[config.mk]
export PLATFORM = ihp-sg13g2
export DESIGN_NAME = slant_rd_arb
export DESIGN_NICKNAME = d
export VERILOG_FILES = /design/src/rtl/slant_rd_arb.sv
export SDC_FILE = /design/constraint.sdc
export NUM_CORES = 1
export LEC_CHECK = 0
export BUFFER_PORTS_ARGS = -buffer_cell sg13g2_buf_4
export CAP_MARGIN = 20
export CORE_UTILIZATION = 45
export DETAILED_ROUTE_END_ITERATION = 12
export PLACE_DENSITY = 0.78
export SETUP_SLACK_MARGIN = 0.15
export SLEW_MARGIN = 20
export SYNTH_ARGS = -nofsm -noshare
export SYNTH_HDL_FRONTEND = slang
export SYNTH_SLANG_ARGS = --single-unit
[constraint.sdc]
create_clock -name Cclk -period 3 [get_ports Cclk]
set_input_delay 0.6 -clock Cclk [delete_from_list [all_inputs] [get_ports Cclk]]
set_output_delay 0.6 -clock Cclk [all_outputs]
set_load 0.02 [all_outputs]
[src/rtl/slant_rd_arb.sv]
`default_nettype none
// ============================================================================
// Module   : slant_rd_arb
// Brief    : Two-requester (HDMI / transmit) read arbiter for the slant memory
//            with a T-path starvation guard and a fixed-latency return path.
// Revision : 1.0 - initial release
// ============================================================================
module slant_rd_arb #(
    parameter int ADDR_W     = 18,
    parameter int DATA_W     = 40,
    parameter int STARVE_MAX = 4
) (
    input  logic              Cclk,
    input  logic              rstn,
    input  logic              arb_en,
    input  logic              sof,
    input  logic              h_req,
    input  logic [ADDR_W-1:0] h_addr,
    output logic              h_gnt,
    output logic              h_rvalid,
    output logic [DATA_W-1:0] h_rdata,
    input  logic              t_req,
    input  logic [ADDR_W-1:0] t_addr,
    output logic              t_gnt,
    output logic              t_rvalid,
    output logic [DATA_W-1:0] t_rdata,
    output logic              mem_en,
    output logic [ADDR_W-1:0] mem_addr,
    input  logic [DATA_W-1:0] mem_rdata,
    output logic [7:0]        h_miss_cnt,
    output logic              busy
);

    localparam int                 c_CNT_W      = $clog2(STARVE_MAX + 1);
    localparam logic [c_CNT_W-1:0] c_STARVE_MAX = c_CNT_W'(STARVE_MAX);

    typedef enum logic [0:0] {
        HPRI   = 1'b0,
        TFORCE = 1'b1
    } state_t;

    state_t              r_state;
    logic [c_CNT_W-1:0]  r_starve;
    logic [c_CNT_W-1:0]  w_starve_nxt;
    logic                w_h_gnt;
    logic                w_t_gnt;
    logic                w_h_miss;

    logic                r_mem_en;
    logic [ADDR_W-1:0]   r_mem_addr;
    logic                r_tag1_src;
    logic                r_tag2_v;
    logic                r_tag2_src;
    logic                r_h_rvalid;
    logic                r_t_rvalid;
    logic [DATA_W-1:0]   r_h_rdata;
    logic [DATA_W-1:0]   r_t_rdata;
    logic [7:0]          r_h_miss;

    // TFORCE owns the cycle: H is locked out even when T has nothing to ask.
    always_comb begin
        w_h_gnt      = arb_en & h_req & (r_state == HPRI);
        w_t_gnt      = arb_en & t_req & ((r_state == TFORCE) | ~h_req);
        w_h_miss     = arb_en & h_req & ~w_h_gnt;
        w_starve_nxt = r_starve;
        if (sof || w_t_gnt) begin
            w_starve_nxt = '0;
        end else if (t_req && (r_starve != c_STARVE_MAX)) begin
            w_starve_nxt = r_starve + c_CNT_W'(1);
        end
    end

    // The force is armed on the updated count so it lands in the very next cycle.
    always_ff @(posedge Cclk or negedge rstn) begin
        if (!rstn) begin
            r_state  <= HPRI;
            r_starve <= '0;
        end else begin
            r_starve <= w_starve_nxt;
            if ((r_state == HPRI) && (w_starve_nxt == c_STARVE_MAX) && t_req) begin
                r_state <= TFORCE;
            end else begin
                r_state <= HPRI;
            end
        end
    end

    // mem_en doubles as the first tag-valid stage; tag2 lines up with mem_rdata.
    always_ff @(posedge Cclk or negedge rstn) begin
        if (!rstn) begin
            r_mem_en   <= 1'b0;
            r_mem_addr <= '0;
            r_tag1_src <= 1'b0;
            r_tag2_v   <= 1'b0;
            r_tag2_src <= 1'b0;
            r_h_rvalid <= 1'b0;
            r_t_rvalid <= 1'b0;
            r_h_rdata  <= '0;
            r_t_rdata  <= '0;
            r_h_miss   <= '0;
        end else begin
            r_mem_en   <= w_h_gnt | w_t_gnt;
            r_tag1_src <= w_t_gnt;
            if (w_h_gnt || w_t_gnt) begin
                r_mem_addr <= w_t_gnt ? t_addr : h_addr;
            end
            r_tag2_v   <= r_mem_en;
            r_tag2_src <= r_tag1_src;
            r_h_rvalid <= r_tag2_v & ~r_tag2_src;
            r_t_rvalid <= r_tag2_v & r_tag2_src;
            if (r_tag2_v && !r_tag2_src) begin
                r_h_rdata <= mem_rdata;
            end
            if (r_tag2_v && r_tag2_src) begin
                r_t_rdata <= mem_rdata;
            end
            if (w_h_miss && (r_h_miss != 8'hFF)) begin
                r_h_miss <= r_h_miss + 8'd1;
            end
        end
    end

    assign h_gnt      = w_h_gnt;
    assign t_gnt      = w_t_gnt;
    assign mem_en     = r_mem_en;
    assign mem_addr   = r_mem_addr;
    assign h_rvalid   = r_h_rvalid;
    assign t_rvalid   = r_t_rvalid;
    assign h_rdata    = r_h_rdata;
    assign t_rdata    = r_t_rdata;
    assign h_miss_cnt = r_h_miss;
    assign busy       = r_mem_en | r_tag2_v;

endmodule
`default_nettype wire

==> summary.md, run 1 <==
| Metric | Value |
|---|---|
| Outcome | finished, violations left |
| Violated checks | fanout limit |
| Lkg Pwr | 472.1 nW |
| Cell chain of the critical path | buf_4 -> nor2b_1 -> and2_1 -> buf_4 |
| Die H | 170.4 µm |
| PD cells | 369.3 nW/µm² |
| Sw frac | 0.2008 |
| Worst hold path depth | 0 |
| Final core occ | 0.6801 |
| Largest net degree at the start of global routing | 17 |
| Slew headroom | 0.8728 |
| Fraction of layout cells with a size suffix above 1 | 0.4121 |
| DIE WIDTH | 170.4 µm |
| Wire length on Metal3 | 9524 µm |
| All-Layer GR Usage | 0.08925 |
| Mean number of vias per cell | ~5.6 |
| Yosys warns | 1 |
| Drt total wl | 18840 µm |
| Root Buffer | buf_4 |
| Comb pwr share | 0.160 |
| Post-DP HPWL | about 15000 µm |
| Final setup viols | 0 |
| HP Class | reg -> reg |
| CTS tree | done |
| Max-cap violation count | 0 |
| Fillers | 792 |
| Total clock sinks | 116 |
| Fin Setup TNS | 0 ns |
| Layout Nets | 669 |
| Clock power frac | 0.287 |
| Max-fanout violation count | 1 |
| Worst EP arrival | 1.14 ns |
| DRT Pass-1 Iters | 4 |
| RSZ-0062 raised after global routing | false |
| Hold-fix buffers, CTS | 0 |
| H-tree depth | 5 |
| Tap Count | 0 |
| Critical path's largest stage delay | ~0.19 ns |
| Die area | 29040 µm² |
| Max Clock Freq | between 0.5 and 0.6 GHz |
| Final Wtd Congestion | ~0.60 |
| Final ANT Viol Nets | 0 |
| R2r startpoint | r_tag2_v$_DFF_PN0_ |
| Routed length on Metal4 | 133 µm |
| CTS Buf Count | 49 |
| Most frequent cells in the layout | 226 x buf_4, 116 x dfrbpq_1, 82 x mux2_1 |
| Worst Hold Launch | r_tag1_src$_DFF_PN0_ |
| Critical path data required time | 2.40 ns |
| Crit path max fanout | 6 |
| Sequential fraction of design power | 0.553 |
| Clock Pin Slew Worst Setup and Hold Paths | approximately 0.03 ns |
| Syn avg cell area | between 20 and 30 µm² |
| Number of synthesized register bits | 116 |
| Reg area | around 5700 µm² |
| Mapped Area | around 8300 µm² |
| Core area | 17840 µm² |
| Least-Margin Pin Slew | 0.3189 ns |
| Vias | 3370 |
| Crit-path slowest cell | and2_1 |
| Final worst setup slack | roughly 1.3 ns |
| Multi-input logic area | 2319 µm² |
| Row cnt | 35 |
| Clock insertion delay at the later pin of the skew report | 0.42 ns |
| Most common cell after layout, fill and taps aside | buf_4 |
| WS Path Type | in -> out |
| Final hold violation count | 0 |
| R2R depth | 4 |
| Peak supply drop | between 3 and 4 mV |
| Most used cell, CP | buf_4 |
| WL Metal2 | 9179 µm |
| Ant diodes | 0 |
| Drt drc | 0 |
| Tmin final | approximately 1.7 ns |
| Total power | approximately 4.5 mW |
| Tcrit/Tclk final | 0.5786 |
| P&R area growth vs syn | 47.08% |
| Max Slew Vio Count | 0 |
| Clock tree buffer depth | 3 |
| Iter 0 DRT Violations | 158 |
| Design area | 12140 µm² |
| Crit. End Element | output port |
| PortBufs | 193 |
| Initial antenna violation count | 0 |
| Starting Density | 0.4624 |
| Sequential fraction of the synthesis area | 0.6887 |
| Dpl cell area | 11210 µm² |
| DR WL/cell | between 30 and 40 µm |
| Postcts setup bufs | 0 |
| P_sw | 899.8 µW |
| Vias in the first global route | 3887 |
| Critical path startpoint | h_req |
| Startpoint types | input port |
| Grt total ovfl | 0 |
| Netlist cell types | 26 |
| Worst Clk Skew | 0.009987 ns |
| First-pass GRT wire length | 28940 µm |
| Syn_nets | 400 |
| Internal power | 3.581 mW |
| Number of top-level pins | about 190 |
| Post-cts gate resize count | 0 |
| Syn Inst Count | around 320 |
| Pre-CTS setup slack | 1.270 ns |
worst paths after layout:
check	slack, ns	end
worst max-delay path	1.26	h_gnt
worst min register to register	0.19	r_tag2_src$_DFF_PN0_
worst min-delay path	0.19	r_tag2_src$_DFF_PN0_
worst max register to register	1.63	h_rdata[12]$_DFFE_PN0P_
max in group asynchronous	1.79	t_rdata[1]$_DFFE_PN0P_
min in group asynchronous	0.39	mem_addr[4]$_DFFE_PN0P_
cells by family (layout without fill, tap and decap cells):
logic type	Yosys count	count (layout)	synth area share
buffers and inverters	37	316	0.03035
xor gates and xnor gates	4	4	0.007037
AOI/OAI and AO/OA	46	46	0.05511
DFF	116	116	0.6887
muxes	83	83	0.1827
and+or+nand+nor	32	32	0.03606
state kept, by name (all words and copies together), names as in the netlist:
name and count:
h_miss_cnt 8, h_rdata 40, h_rvalid 1, mem_addr 18, mem_en 1, r_starve 3
r_state 1, r_tag1_src 1, r_tag2_src 1, r_tag2_v 1, t_rdata 40, t_rvalid 1
stage by stage:
stage	cells	hold WS, ns
after floorplan	318	0.1836
after detailed placement	536	0.1848
after global placement	536	0.1860
after CTS	597	0.1947
final	597	0.1940
after global routing	597	0.1993
synth_stat cells:
library cell  count  area share
a21o_1            1      0.0015
a21oi_1           6      0.0066
a22oi_1          19       0.025
and2_1            1      0.0011
and3_1            1      0.0015
and4_1            3      0.0053
and4_2            1      0.0020
buf_1             5      0.0044
buf_2             8      0.0088
buf_4             1      0.0018
dfrbpq_1        116        0.69
inv_1            22       0.015
inv_2             1     0.00088
mux2_1           82        0.18
mux2_2            1      0.0024
nand2_1           7      0.0062
nand2b_1          3      0.0033
nand3_1           2      0.0022
nor2_1            5      0.0044
nor2b_1           4      0.0044
nor3_1            3      0.0033
nor4_1            1      0.0013
o21ai_1          20       0.022
or2_1             1      0.0011
xnor2_1           2      0.0035
xor2_1            2      0.0035
metal layers:
metal,vias to the layer above,track usage,share of wire
Metal3,36,0.1567,0.51
Metal4,0,0,0.0071
Metal2,1571,0.2046,0.49
Metal5,-,0,0
Metal1,1763,-,-
worst max-delay path, delay by kind of cell:
kind,cells,cell delay [ns]
buffers and inverters,2,0.21
and+or+nand+nor,2,0.33
power by group through the flow:
stage	clock network (mW)	logic [mW]	registers [mW]
6_report	1.28	0.719	2.48
5_1_grt	1.39	0.761	2.50
4_1_cts	1.30	0.728	2.48
3_5_place_dp	0	0.722	2.50
3_3_place_gp	0	0.718	2.49
2_1_floorplan	0	0.160	2.60
final cells by class:
class,count,share of cell area
Clock buffer,49,0.07056
Clock inverter,12,0.005382
Sequential cell,116,0.4682
Multi-Input combinational cell,165,0.1911
Timing Repair Buffer,232,0.2543
Inverter,23,0.01046
Power figures use the tool's default switching activity.
==> inputs of run 2 (changes only) <==
==> constraint.sdc (replaced) <==
create_clock -name Cclk -period 1.6 [get_ports Cclk]
set_input_delay 0.32 -clock Cclk [delete_from_list [all_inputs] [get_ports Cclk]]
set_output_delay 0.32 -clock Cclk [all_outputs]
set_load 0.02 [all_outputs]
==> run 2 against run 1 <==
- non-clock buffer count increased by 3
- first-iteration DRC count decreased by 30%
- sequential power grew 87%
- sequential share of layout area down 0.23 points
- core utilization rose by 0.34 points
- global-route usage hardly changed
- critical path depth fell by 1
- combinational power grew 89%
- cell area increased by 0.49%
- clock power is 86% higher
- die area did not move
- largest power group unchanged
- cell count rose by 0.50%
- the flow still finishes with violations (fanout limit)
==> summary.md, run 2 (synthesis results as in run 1) <==
| Metric | Value |
|---|---|
| Worst Hold Launch | sof |
| Tcrit/Tclk final | 0.8709 |
| Crit path max fanout | 6 |
| Ant diodes | 0 |
| Max Clock Freq | between 0.7 and 0.8 GHz |
| Worst EP arrival | 1.07 ns |
| Final setup viols | 0 |
| PortBufs | 193 |
| Fraction of layout cells with a size suffix above 1 | 0.4217 |
| Least-Margin Pin Slew | 0.3056 ns |
| Post-DP HPWL | 14850 µm |
| Max-fanout violation count | 1 |
| Vias | around 3400 |
| Drt total wl | 18930 µm |
| Worst Clk Skew | slightly below 0.008 ns |
| Vias in the first global route | 3888 |
| Non-Filler Instances | 600 |
| Fin Setup TNS | 0 ns |
| Tmin final | 1.393 ns |
| First-pass GRT wire length | 28630 µm |
| Outcome | finished, violations left |
| Postcts setup bufs | 0 |
| Iter 0 DRT Violations | 111 |
| Die area | 29040 µm² |
| All-Layer GR Usage | 0.08881 |
| WS Path Type | reg -> out |
| Slew headroom | 0.8781 |
| Tap Count | 0 |
| H-tree depth | 5 |
| Starting Density | 0.4624 |
| R2R Setup Slk | 0.41 ns |
| Root Buffer | buf_4 |
| Clock Pin Slew Worst Setup and Hold Paths | about 0.030 ns |
| PD cells | 687.3 nW/µm² |
| Max Slew Vio Count | 0 |
| Total clock sinks | between 100 and 150 |
| P&R area growth vs syn | 47.80% |
| Dpl cells | between 500 and 600 |
| Critical path data required time | 1.28 ns |
| Pre-CTS setup slack | 0.2453 ns |
| Number of top-level pins | 194 |
| Critical R2R Capture | mem_addr[9]$_DFFE_PN0P_ |
| Max-cap violation count | 0 |
| Peak supply drop | 6.615 mV |
| Row cnt | 35 |
| Clock insertion delay at the later pin of the skew report | 0.42 ns |
| RSZ-0062 raised after global routing | true |
| DR WL/cell | 31.56 µm |
| DRT Pass-1 Iters | 4 |
| Dpl cell area | roughly 11000 µm² |
| Hold slack | 0.04717 ns |
| HP Class | in -> reg |
| DIE WIDTH | roughly 170 µm |
| Most common cell after layout, fill and taps aside | buf_4 |
| Hold-fix buffers, CTS | 0 |
| Startpoint types | register |
| Post-cts gate resize count | 0 |
| Final Wtd Congestion | ~0.61 |
| Die H | 170.4 µm |
| Most frequent cells in the layout | 228 x buf_4, 116 x dfrbpq_1, 82 x mux2_1 |
| Lkg Pwr | 474.9 nW |
| R2R depth | 6 |
| Design area | 12200 µm² |
| Violated checks | fanout limit |
| Largest net degree at the start of global routing | 17 |
| Final ANT Viol Nets | 0 |
| Crit. End Element | output port |
| Hold Path End | r_starve[1]$_DFF_PN0_ |
| Grt total ovfl | 0 |
| Layout Nets | 672 |
| CTS Buf Count | 49 |
| Clock tree buffer depth | 3 |
| Core area | 17840 µm² |
| Worst hold path depth | 2 |
| R2r startpoint | r_state$_DFF_PN0_ |
| CTS tree | done |
| Final worst setup slack | 0.2065 ns |
| Initial antenna violation count | 0 |
| Final hold violation count | 0 |
| Drt drc | 0 |
| Mean number of vias per cell | around 5.6 |
## run 2: cell types whose count changed in the layout (fill, tap and decap cells not counted), sizes merged
cell,change
buf,+3
## run 2: worst max path at each step
stage / startpoint / to / slack, ns / cells past startpoint
floorplan: h_req / h_gnt / 0.49 / 4
global placement: h_req / mem_addr[0]$_DFFE_PN0P_ / 0.32 / 7
detailed placement: h_req / mem_addr[9]$_DFFE_PN0P_ / 0.25 / 7
CTS: r_state$_DFF_PN0_ / t_gnt / 0.20 / 3
global route: r_state$_DFF_PN0_ / t_gnt / 0.11 / 3
finish: r_state$_DFF_PN0_ / t_gnt / 0.21 / 3
## run 2: stage by stage
step | utilization | total power, mW
2_1_floorplan | - | 5.181
3_3_place_gp | 0.6318 | 6.015
3_5_place_dp | 0.6318 | 6.040
4_1_cts | 0.6835 | 8.426
5_1_grt | 0.6835 | 8.699
6_report | 0.6835 | 8.382
## run 2: cell type report
| cell class | instances | area (µm²) |
|---|---|---|
| inverter | 23 | 127.0 |
| sequential | 116 | 5683 |
| clock inverter | 12 | 65.32 |
| clock buffer | 49 | 856.4 |
| multi-input combinational | 165 | 2319 |
| timing repair buffer | 235 | 3146 |
| fill | 748 | 5648 |
## run 2: worst max-delay path: stages, from the launching register on
cell and delay (ns):
dfrbpq_1 0.21, nor2b_1 0.07, nor2_1 0.20, buf_4 0.18
## run 2: per-layer routing
layer	wire length (µm)	vias to the layer above	GRT usage
Metal1	-	1765	-
Metal2	9307	1581	0.2003
Metal3	9549	14	0.1584
Metal4	77	0	0
Metal5	0	-	0
## run 2: where the power goes
part           internal, mW  switching, mW
sequential             4.46          0.180
combinational         0.760          0.602
clock                  1.50          0.878
total                  6.72           1.66
==> inputs of run 3 (changes only) <==
--- a/config.mk
+++ b/config.mk
@@ -7,9 +7,9 @@
 export LEC_CHECK = 0
 export BUFFER_PORTS_ARGS = -buffer_cell sg13g2_buf_4
 export CAP_MARGIN = 20
-export CORE_UTILIZATION = 45
+export CORE_UTILIZATION = 44
 export DETAILED_ROUTE_END_ITERATION = 12
-export PLACE_DENSITY = 0.78
+export PLACE_DENSITY = 0.79
 export SETUP_SLACK_MARGIN = 0.15
 export SLEW_MARGIN = 20
 export SYNTH_ARGS = -nofsm -noshare
==> constraint.sdc (replaced) <==
create_clock -name Cclk -period 1.1 [get_ports Cclk]
set_input_delay 0.22 -clock Cclk [delete_from_list [all_inputs] [get_ports Cclk]]
set_output_delay 0.22 -clock Cclk [all_outputs]
set_load 0.02 [all_outputs]
==> run 3 against run 2 <==
- the run ends with fanout limit, setup timing unresolved
- combinational power up 140%
- cell area up 26%
- first-iteration DRC count rose to 2.9 times the previous value
- critical path type unchanged
- clock-buffer cell count unchanged
- die area up 1.8%
- sequential power up 52%
- non-clock buffer count up 164
==> summary.md, run 3 (synthesis results as in run 1) <==
| Metric | Value |
|---|---|
| Tap Count | 0 |
| Violated checks | fanout limit, setup timing |
| Critical path data required time | slightly below 0.9 ns |
| Critical R2R Capture | mem_addr[0]$_DFFE_PN0P_ |
| Final Wtd Congestion | 0.6084 |
| PortBufs | 193 |
| Max Clock Freq | just under 0.9 GHz |
| Post-DP HPWL | 14940 µm |
| Worst hold path depth | 3 |
| Core area | 18040 µm² |
| P&R area growth vs syn | 86.81% |
| RSZ-0062 raised after global routing | true |
| Clock tree buffer depth | 3 |
| Hold slack | 0.04426 ns |
| Startpoint types | register |
| Final hold violation count | 0 |
| Total clock sinks | between 100 and 150 |
| Most common cell after layout, fill and taps aside | buf_8 |
| Iter 0 DRT Violations | 324 |
| Critical path's largest stage delay | 0.20 ns |
| Worst Clk Skew | between 0.009 and 0.01 ns |
| Tcrit/Tclk final | 1.036 |
| Max Slew Vio Count | 0 |
| R2r startpoint | r_state$_DFF_PN0_ |
| Cell chain of the critical path | nor2b_2 -> and2_2 -> buf_8 |
| Starting Density | 0.4575 |
| Hold Path End | mem_addr[14]$_DFFE_PN0P_ |
| Layout Nets | roughly 840 |
| Clock insertion delay at the later pin of the skew report | 0.43 ns |
| Final setup viols | 3 |
| Most frequent cells in the layout | 135 x buf_8, 122 x buf_4, 109 x dfrbpq_2 |
| Final core occ | 0.8547 |
| DR WL/cell | 38.02 µm |
| Grt total ovfl | 0 |
| First-pass GRT wire length | between 30000 and 40000 µm |
| CTS Buf Count | slightly below 50 |
| Root Buffer | buf_4 |
| Number of top-level pins | 194 |
| Outcome | finished, violations left |
| Drt total wl | 29050 µm |
| Tmin final | 1.140 ns |
| Final worst setup slack | -0.03964 ns |
| CTS tree | done |
| Vias | 4568 |
| DIE WIDTH | 171.9 µm |
| Max-fanout violation count | 1 |
| Slew headroom | 0.9126 |
| R2R Setup Slk | 0 ns |
| Delay-heaviest family, CP | simple AND/OR/NAND/NOR gates |
| Clock Pin Slew Worst Setup and Hold Paths | 0.03 ns |
| Die area | a little under 30000 µm² |
| Vias in the first global route | 4328 |
| Buffers & Inverters on Critical Path | 1 |
| Mean number of vias per cell | 5.979 |
| Crit path max fanout | 3 |
| DRT Pass-1 Iters | 4 |
| Fillers | between 400 and 500 |
| H-tree depth | 5 |
| Crit. End Element | output port |
| Worst EP arrival | approximately 0.92 ns |
| Largest net degree at the start of global routing | 17 |
| WS Path Type | reg -> out |
| Ant diodes | 0 |
| All-Layer GR Usage | 0.1079 |
| Final ANT Viol Nets | 0 |
| Worst Hold Launch | t_addr[14] |
| Least-Margin Pin Slew | 0.2191 ns |
| PD cells | 903.6 nW/µm² |
| Lkg Pwr | 394.4 nW |
| Drt drc | 0 |
| Die H | 171.9 µm |
| Peak supply drop | 17.12 mV |
| Fraction of layout cells with a size suffix above 1 | 0.5144 |
| Row cnt | 35 |
| Crit-path slowest cell | dfrbpq_2 |
| Initial antenna violation count | 0 |
| R2R depth | 8 |
| HP Class | in -> reg |
| Max-cap violation count | 0 |
## run 3: cell types whose count changed in the layout (fill, tap and decap cells not counted), moves of 11 or more
| cell | before | now |
|---|---|---|
| buf_1 | 34 | 107 |
| buf_2 | 5 | 16 |
| buf_4 | 228 | 122 |
| buf_8 | 17 | 135 |
| dfrbpq_1 | 116 | 7 |
| dfrbpq_2 | 0 | 109 |
| dlygate4sd3_1 | 0 | 68 |
## run 3: per-layer routing
metal	global-route usage	wire length (µm)
Metal2	0.2785	16030
Metal3	0.1588	11350
Metal4	0.007975	1673
Metal5	0	0
## run 3: worst max-delay path by stage
stage                                          from                         to  slack, ns  cells after the start
after floorplan           h_miss_cnt[0]$_DFFE_PN0P_  h_miss_cnt[6]$_DFFE_PN0P_       0.11                      4
after global placement                        h_req    mem_addr[4]$_DFFE_PN0P_       0.08                      6
after detailed placement                      h_req    mem_addr[4]$_DFFE_PN0P_       0.03                      6
after CTS                         r_state$_DFF_PN0_                      h_gnt      -0.02                      3
after global routing              r_state$_DFF_PN0_                      h_gnt      -0.11                      3
final                             r_state$_DFF_PN0_                      h_gnt      -0.04                      3
## run 3: report_power, final
part | switching, mW | internal, mW | total (mW)
Clock | 1.48 | 2.19 | 3.67
Sequential | 0.406 | 6.65 | 7.06
Combinational | 1.18 | 2.02 | 3.20
## run 3: final cells by class
type / count / area [µm²] / area share
clock buffer: 49 / 856.4 / 0.05556
clock inverter: 12 / 65.32 / 0.004237
inverter: 23 / 127.0 / 0.008239
multi-input combinational: 165 / 2355 / 0.1528
sequential: 116 / 5880 / 0.3815
timing repair buffer: 399 / 6131 / 0.3977
## run 3: worst reg2reg max path, stage delays in order, from the launching register on
cell	delay (ns)
dfrbpq_2	0.20
nor2b_2	0.09
nor2_2	0.08
buf_1	0.08
buf_2	0.09
buf_8	0.09
buf_4	0.10
a22oi_1	0.16
o21ai_1	0.09
## run 3: repair_timing
action / in CTS / in global routing
setup endpoints to repair: 96 / 164
resized for setup: 129 / 111
hold endpoints to repair: 94 / 9
pin swaps: 3 / 9
hold buffers: 59 / 9
setup buffers: 17 / 78
## run 3: per-stage QoR
step | cell area, µm² | setup TNS (ns) | std cells | setup WS [ns] | power (mW)
floorplan | 8259 | 0 | 318 | 0.1100 | 7.538
global placement | 11380 | 0 | 540 | 0.07861 | 8.774
detailed placement | 11380 | 0 | 540 | 0.03091 | 8.818
CTS | 14110 | -0.02277 | 677 | -0.02277 | 13.00
global route | 15420 | -0.2693 | 764 | -0.1114 | 14.34
finish | 15420 | -0.04426 | 764 | -0.03964 | 13.93
